[config.mk]
export PLATFORM = asap7
export DESIGN_NAME = mode_sequencer_flat
export DESIGN_NICKNAME = d
export VERILOG_FILES = /design/src/rtl/mode_sequencer_if.sv /design/src/rtl/mode_sequencer.sv /design/src/flat_wrapper.sv
export SDC_FILE = /design/constraint.sdc
export NUM_CORES = 1
export LEC_CHECK = 0
export BUFFER_PORTS_ARGS = -buffer_cell BUFx4_ASAP7_75t_R
export CELL_PAD_IN_SITES_DETAIL_PLACEMENT = 1
export CELL_PAD_IN_SITES_GLOBAL_PLACEMENT = 1
export CORE_AREA = 1.2 1.2 5.3 5.5
export CORNER = TC
export DETAILED_ROUTE_END_ITERATION = 6
export DIE_AREA = 0 0 6.5 6.7
export PLACE_DENSITY_LB_ADDON = 0.1
export SLEW_MARGIN = 40
export SYNTH_ARGS = -nofsm -noshare
export SYNTH_HDL_FRONTEND = slang
export SYNTH_SLANG_ARGS = --single-unit
[constraint.sdc]
# times in ps, capacitances in fF
create_clock -name clk -period 340 [get_ports clk]
set_input_delay 0 -clock clk [delete_from_list [all_inputs] [get_ports clk]]
set_output_delay 0 -clock clk [all_outputs]
set_load 1 [all_outputs]
[src/rtl/mode_sequencer_if.sv]
// Command/status bundle between the key decoder (master) and mode_sequencer (slave).
// NUM_STATES must match the attached mode_sequencer so that `state` widths agree.
interface mode_sequencer_if #(
  parameter int unsigned NUM_STATES = 4
);
  localparam int unsigned STATE_W = (NUM_STATES > 1) ? $clog2(NUM_STATES) : 1;

  logic [1:0]         in;
  logic [STATE_W-1:0] state;
  logic               changed;
  logic               wrapped;

  modport master (output in, input state, changed, wrapped);
  modport slave  (input in, output state, changed, wrapped);
endinterface

[src/rtl/mode_sequencer.sv]
// Mode index sequencer: steps `state` forward/backward on edge-detected command codes,
// wraps at both ends, and clears on a level-sensitive clear code.
// Optional feature macro: MODE_SEQ_AUTOREPEAT_EN adds hold-to-repeat stepping.
module mode_sequencer #(
  parameter int unsigned NUM_STATES    = 4,
  parameter logic [1:0]  ADV_CODE      = 2'b10,
  parameter logic [1:0]  BACK_CODE     = 2'b01,
  parameter logic [1:0]  CLR_CODE      = 2'b11,
  parameter int unsigned HOLD_CYCLES   = 50_000_000,
  parameter int unsigned REPEAT_CYCLES = 10_000_000
) (
  input logic             clk,
  input logic             rst,
  mode_sequencer_if.slave bus
);
  localparam int unsigned STATE_W = (NUM_STATES > 1) ? $clog2(NUM_STATES) : 1;
  localparam logic [STATE_W-1:0] LastState = STATE_W'(NUM_STATES - 1);

  if (NUM_STATES < 2 || HOLD_CYCLES < 1 || REPEAT_CYCLES < 1) begin : g_bad_param
    $error("mode_sequencer: NUM_STATES must be >= 2, HOLD/REPEAT_CYCLES >= 1");
  end

  logic [STATE_W-1:0] r_state;
  logic               r_changed;
  logic               r_wrapped;
  logic [1:0]         r_in_d;

  logic w_adv_press;
  logic w_back_press;
  logic w_clr;
  logic w_step_adv;
  logic w_step_back;

  assign w_adv_press  = (bus.in == ADV_CODE)  && (r_in_d != ADV_CODE);
  assign w_back_press = (bus.in == BACK_CODE) && (r_in_d != BACK_CODE);
  assign w_clr        = (bus.in == CLR_CODE);

`ifdef MODE_SEQ_AUTOREPEAT_EN
  localparam int unsigned MaxCycles = (HOLD_CYCLES > REPEAT_CYCLES) ? HOLD_CYCLES : REPEAT_CYCLES;
  localparam int unsigned CntW      = $clog2(MaxCycles + 1);

  // r_cnt counts edges since the last step of the current hold; r_rep marks that the
  // first (long) hold interval has already elapsed.
  logic [CntW-1:0] r_cnt;
  logic            r_rep;
  logic [CntW-1:0] w_target;
  logic            w_held;
  logic            w_fire;

  assign w_held   = (bus.in == r_in_d) && ((bus.in == ADV_CODE) || (bus.in == BACK_CODE));
  assign w_target = r_rep ? CntW'(REPEAT_CYCLES - 1) : CntW'(HOLD_CYCLES - 1);
  assign w_fire   = w_held && (r_cnt == w_target);

  // Repeat timer: runs only while a step code is held unchanged, cleared otherwise.
  always_ff @(posedge clk) begin
    if (rst) begin
      r_cnt <= '0;
      r_rep <= 1'b0;
    end else if (w_held) begin
      if (w_fire) begin
        r_cnt <= '0;
        r_rep <= 1'b1;
      end else begin
        r_cnt <= r_cnt + 1'b1;
      end
    end else begin
      r_cnt <= '0;
      r_rep <= 1'b0;
    end
  end

  assign w_step_adv  = w_adv_press  || (w_fire && (bus.in == ADV_CODE));
  assign w_step_back = w_back_press || (w_fire && (bus.in == BACK_CODE));
`else
  assign w_step_adv  = w_adv_press;
  assign w_step_back = w_back_press;
`endif

  // Mode register with one-cycle changed/wrapped pulses; clear beats any step.
  always_ff @(posedge clk) begin
    if (rst) begin
      r_state   <= '0;
      r_changed <= 1'b0;
      r_wrapped <= 1'b0;
      r_in_d    <= 2'b00;
    end else begin
      r_in_d    <= bus.in;
      r_changed <= 1'b0;
      r_wrapped <= 1'b0;
      if (w_clr) begin
        r_state   <= '0;
        r_changed <= (r_state != '0);
      end else if (w_step_adv) begin
        r_changed <= 1'b1;
        // Out-of-range values recover to 0 without a wrap pulse.
        if (r_state >= LastState) begin
          r_state   <= '0;
          r_wrapped <= (r_state == LastState);
        end else begin
          r_state <= r_state + 1'b1;
        end
      end else if (w_step_back) begin
        r_changed <= 1'b1;
        if (r_state == '0) begin
          r_state   <= LastState;
          r_wrapped <= 1'b1;
        end else if (r_state > LastState) begin
          r_state <= LastState;
        end else begin
          r_state <= r_state - 1'b1;
        end
      end
    end
  end

  assign bus.state   = r_state;
  assign bus.changed = r_changed;
  assign bus.wrapped = r_wrapped;
endmodule

[src/flat_wrapper.sv]
// flat-port wrapper written by rule: the top's interface ports become plain ports
module mode_sequencer_flat 
#(
  parameter int unsigned NUM_STATES    = 4,
  parameter logic [1:0]  ADV_CODE      = 2'b10,
  parameter logic [1:0]  BACK_CODE     = 2'b01,
  parameter logic [1:0]  CLR_CODE      = 2'b11,
  parameter int unsigned HOLD_CYCLES   = 50_000_000,
  parameter int unsigned REPEAT_CYCLES = 10_000_000
)
  (clk, rst, bus_in, bus_state, bus_changed, bus_wrapped);
  mode_sequencer_if #(.NUM_STATES(NUM_STATES)) bus_i ();
  input logic clk;
  input logic rst;
  input wire logic [$bits(bus_i.in)-1:0] bus_in;
  output wire logic [$bits(bus_i.state)-1:0] bus_state;
  output wire logic [$bits(bus_i.changed)-1:0] bus_changed;
  output wire logic [$bits(bus_i.wrapped)-1:0] bus_wrapped;
  assign bus_i.in = bus_in;
  assign bus_state = bus_i.state;
  assign bus_changed = bus_i.changed;
  assign bus_wrapped = bus_i.wrapped;
  mode_sequencer #(.NUM_STATES(NUM_STATES), .ADV_CODE(ADV_CODE), .BACK_CODE(BACK_CODE), .CLR_CODE(CLR_CODE), .HOLD_CYCLES(HOLD_CYCLES), .REPEAT_CYCLES(REPEAT_CYCLES)) u_core (.clk(clk), .rst(rst), .bus(bus_i));
endmodule
==> results list <==
- The final critical path takes up 58.0% of the cycle.
* Most numerous cell types in the synthesized netlist: 9 x INVx1, 6 x DFFHQNx1, 4 x OA211x2, 4 x OA21x2, 3 x AND2x2
- The finished cells cover 6.71 sq um.
* P per Cell Area: 7760 nW/um^2
- Counting cells, the worst reg-to-reg path comes to 4.
* Peak clock frequency supported by timing: a little over 5000 MHz
* Buffers added on ports: 7
- The worst setup path is captured at a register.
- Worst slew margin relative to its limit: approximately four fifths
- INVx1 is the most common cell in the netlist.
* Total cell area at the placement stage: 6.20 sq um
- Cts hold-fix bufs: 4
- Fill cells in the final layout number approximately 120.
- Post-route setup TNS: 0 ps
- By area the synthesized netlist is led by DFFHQNx1 36%, OA211x2 9.5%, OA21x2 8.3%.
* Dominant register cell in the synthesized netlist: DFFHQNx1
* I/O pin cnt: 8
* H-Tree Depth: 1
* Total count of hold-check failures in the final report: 0
- Between clock sinks in the finished design, the worst skew comes to 1.79 ps.
- After floorplanning, the core was sized to cover roughly 16 sq um.
- The most critical setup path has its endpoint at u_core.bus.state[1]$_SDFFE_PP0P_.
* Actual slew at the worst max-slew pin: between 60 and 70 ps
- Final HPWL from detailed placement: 69.2 microns
* Maximum ir drop on the vdd rail: 0.00119 V
- Data on the critical path is required at its endpoint by 365 ps.
* Final GP Congestion: 0.450
- Die X: 6.50 microns
- Syn Nets: 44
- The number of pins exceeding their max-slew limit in the final report came to 0.
- After synthesis, the share of flip-flops with an asynchronous set or reset is 0%.
- #FFs+latches synth: 6
- Summed over all layers, the global routing overflow is 0.
* Fraction of post-synthesis cell area in the top cell type by area: 35.7%
* Via count of the first global-routing pass: 395
* Clock slew at the register clock pins of the worst setup and hold paths: between 10 and 15 ps
* Worst Setup Path Type: register to register
- Entering global routing, the biggest net connects 7 pins.
- Maximum net fanout on the critical path: 6
- Dividing the detail-routed via count by the number of cells gives 4.32.
* Number of DRC violations after detailed-routing iteration 0: 0
- Post-synth design cell area: 4.90 sq um
- Summing all multi-input logic gate instances after layout gives 2.46 sq um.
* Arrival time worst endpoint: approximately 220 ps
* RSZ-0062 raised after global routing: false
- The smallest clock period supported by the final layout is computed as 197 ps.
- TritonCTS clock tree: done
- From bottom edge to top edge, the die measures 6.70 microns.
- The count of nets left with antenna violations once routing finished came out at 0.
- Clock latency at the later pin of the worst-skew pair: around 36 ps
- Area of the die: 43.6 sq um
- In the final layout, the share of cells above drive strength 1 is 51.9%.
- In the final design database the tool counted 58 nets.
- After synthesis, flip-flops and latches occupy 35.7% of the total area.
- Minimum hold slack: between 10 and 15 ps
- Share of power burned in the clock network: a little under a third
* Number of cells produced by synthesis: 40
- Layout-stage area growth over the synthesis result: 36.9%
- Share of total power consumed by net switching: 26.2%
- Synth Area per Inst: 0.122 sq um
- The number of setup buffers added after CTS is 0.
* Number of warning messages in the yosys log: 1
- The first global-routing pass estimated roughly 150 microns of wire.
- Pwr Total: 0.0520 mW
- In this run the worst setup path begins at u_core.bus.state[0]$_SDFFE_PP0P_.
* Worst r2r dst: u_core.bus.state[1]$_SDFFE_PP0P_
- The synthesized netlist contains 16 unique library cells.
- The root buffer cell chosen for the clock tree is BUFx2.
- For this run, design rule violations remaining after detail routing come to 0.
- Of the total power, combinational logic draws 22.8%.
- Per report_power, the sequential group accounts for 45.5% of the total.
- Startpoint of the worst-slack reg-to-reg timing path: u_core.bus.state[0]$_SDFFE_PP0P_
- After detailed routing, the average wire length per cell comes to approximately 1.0 microns.
* Critical Path Start Type: register
* Class of the most critical hold timing path: primary input to register
- 0 antenna diodes ended up in the layout.
- Outcome: complete, no violations
* CTS sink cnt: 6
- Summed over all instances, the cell type with the most area after synthesis is DFFHQNx1.
- Row generation in the floorplan step produced 15 rows.
- The setup check on the worst reg-to-reg path leaves a slack of 143 ps.
- For this run, the detailed router's first-pass iteration total came to 1.
* Max-cap check violation count: 0
- For this design the total switching power over the nets is ~0.014 mW.
- Wires add up to 85 microns.
- Area occupied by registers: 1.75 sq um
- Setup violations, final: 0
- Internal Dissipation: between 0.03 and 0.04 mW
- TritonCTS created 3 clock buffers.
* Initial core utilization: 29.9%
- Cells fill 40.9% of the core in the end.
- After clock tree synthesis, the repair step resized 0 gates.
- Number of buffers on the longest clock path: 2
- Total number of vias: ~350
- Global-route usage over all layers: 2.89%
* Leakage: between 5 and 6 nW
[power by group through the flow]
stage	logic (mW)	clock network, mW	registers (mW)
5_1_grt	0.0126	0.0178	0.0238
6_report	0.0118	0.0165	0.0237
2_1_floorplan	0.00908	0	0.0237
3_5_place_dp	0.0112	0	0.0242
4_1_cts	0.0120	0.0167	0.0237
3_3_place_gp	0.0110	0	0.0242
[area by class of cell]
type	count	share of cell area, %
Multi-Input combinational cell	23	36.7
Sequential cell	6	26.1
Timing Repair Buffer	11	15.0
Tap cell	30	13.0
Inverter	9	5.87
Clock buffer	3	3.26
[worst max-delay path, stage by stage, from the launching register on]
cell,delay (ps)
DFFHQNx1,72
AND2x4,32
OA211x2,39
OAI21x1,14
AND3x2,28
[through the flow]
stage | instances | worst slack (ps)
3_3_place_gp | 75 | 140
2_1_floorplan | 40 | 151
5_1_grt | 82 | 138
4_1_cts | 82 | 143
6_report | 82 | 143
3_5_place_dp | 75 | 138
[placed cells by master, fill, tap and decap left out]
cell,instances
INVx1,9
BUFx2,7
BUFx4,7
DFFHQNx1,6
OA211x2,4
OA21x2,4
AND2x2,3
NOR2x1,2
NOR3x1,2
NAND2x1,1
AO21x1,1
AOI21x1,1
AND2x4,1
OR3x1,1
OAI21x1,1
AND3x2,1
AND3x1,1
[kinds of logic (layout without fill, tap and decap cells)]
| family | count (synthesis) | in the layout | share of synthesized area [%] |
|---|---|---|---|
| AND/OR/NAND/NOR | 12 | 12 | 25.9 |
| AO/OA/AOI/OAI | 11 | 11 | 24.4 |
| buffers and inverters | 11 | 23 | 14.0 |
| flip-flops | 6 | 6 | 35.7 |
[registers in the layout, indices dropped and copies added (netlist names)]
signal              cells
u_core.bus.wrapped      1
u_core.bus.state        2
u_core.bus.changed      1
u_core.r_in_d           2
[worst min path at each step]
stage / start / end / slack, ps / cells after the start
floorplan: rst / u_core.bus.changed$_SDFF_PP0_ / -5 / 1
global placement: rst / u_core.bus.changed$_SDFF_PP0_ / 19 / 2
global route: rst / u_core.bus.changed$_SDFF_PP0_ / 9 / 4
detailed placement: rst / u_core.bus.changed$_SDFF_PP0_ / 19 / 2
CTS: rst / u_core.bus.changed$_SDFF_PP0_ / 10 / 4
finish: rst / u_core.bus.changed$_SDFF_PP0_ / 11 / 4
[metal layers]
metal	share of wire [%]	GRT usage, %	wire, microns	up-vias
M4	8.2	1.65	7	7
M3	48	5.87	41	18
M7	0	0	0	-
M1	-	-	-	154
M5	4.7	2.57	4	0
M6	0	0	0	0
M2	36	4.27	31	175
Note: power is estimated with default switching activity, not from simulation.
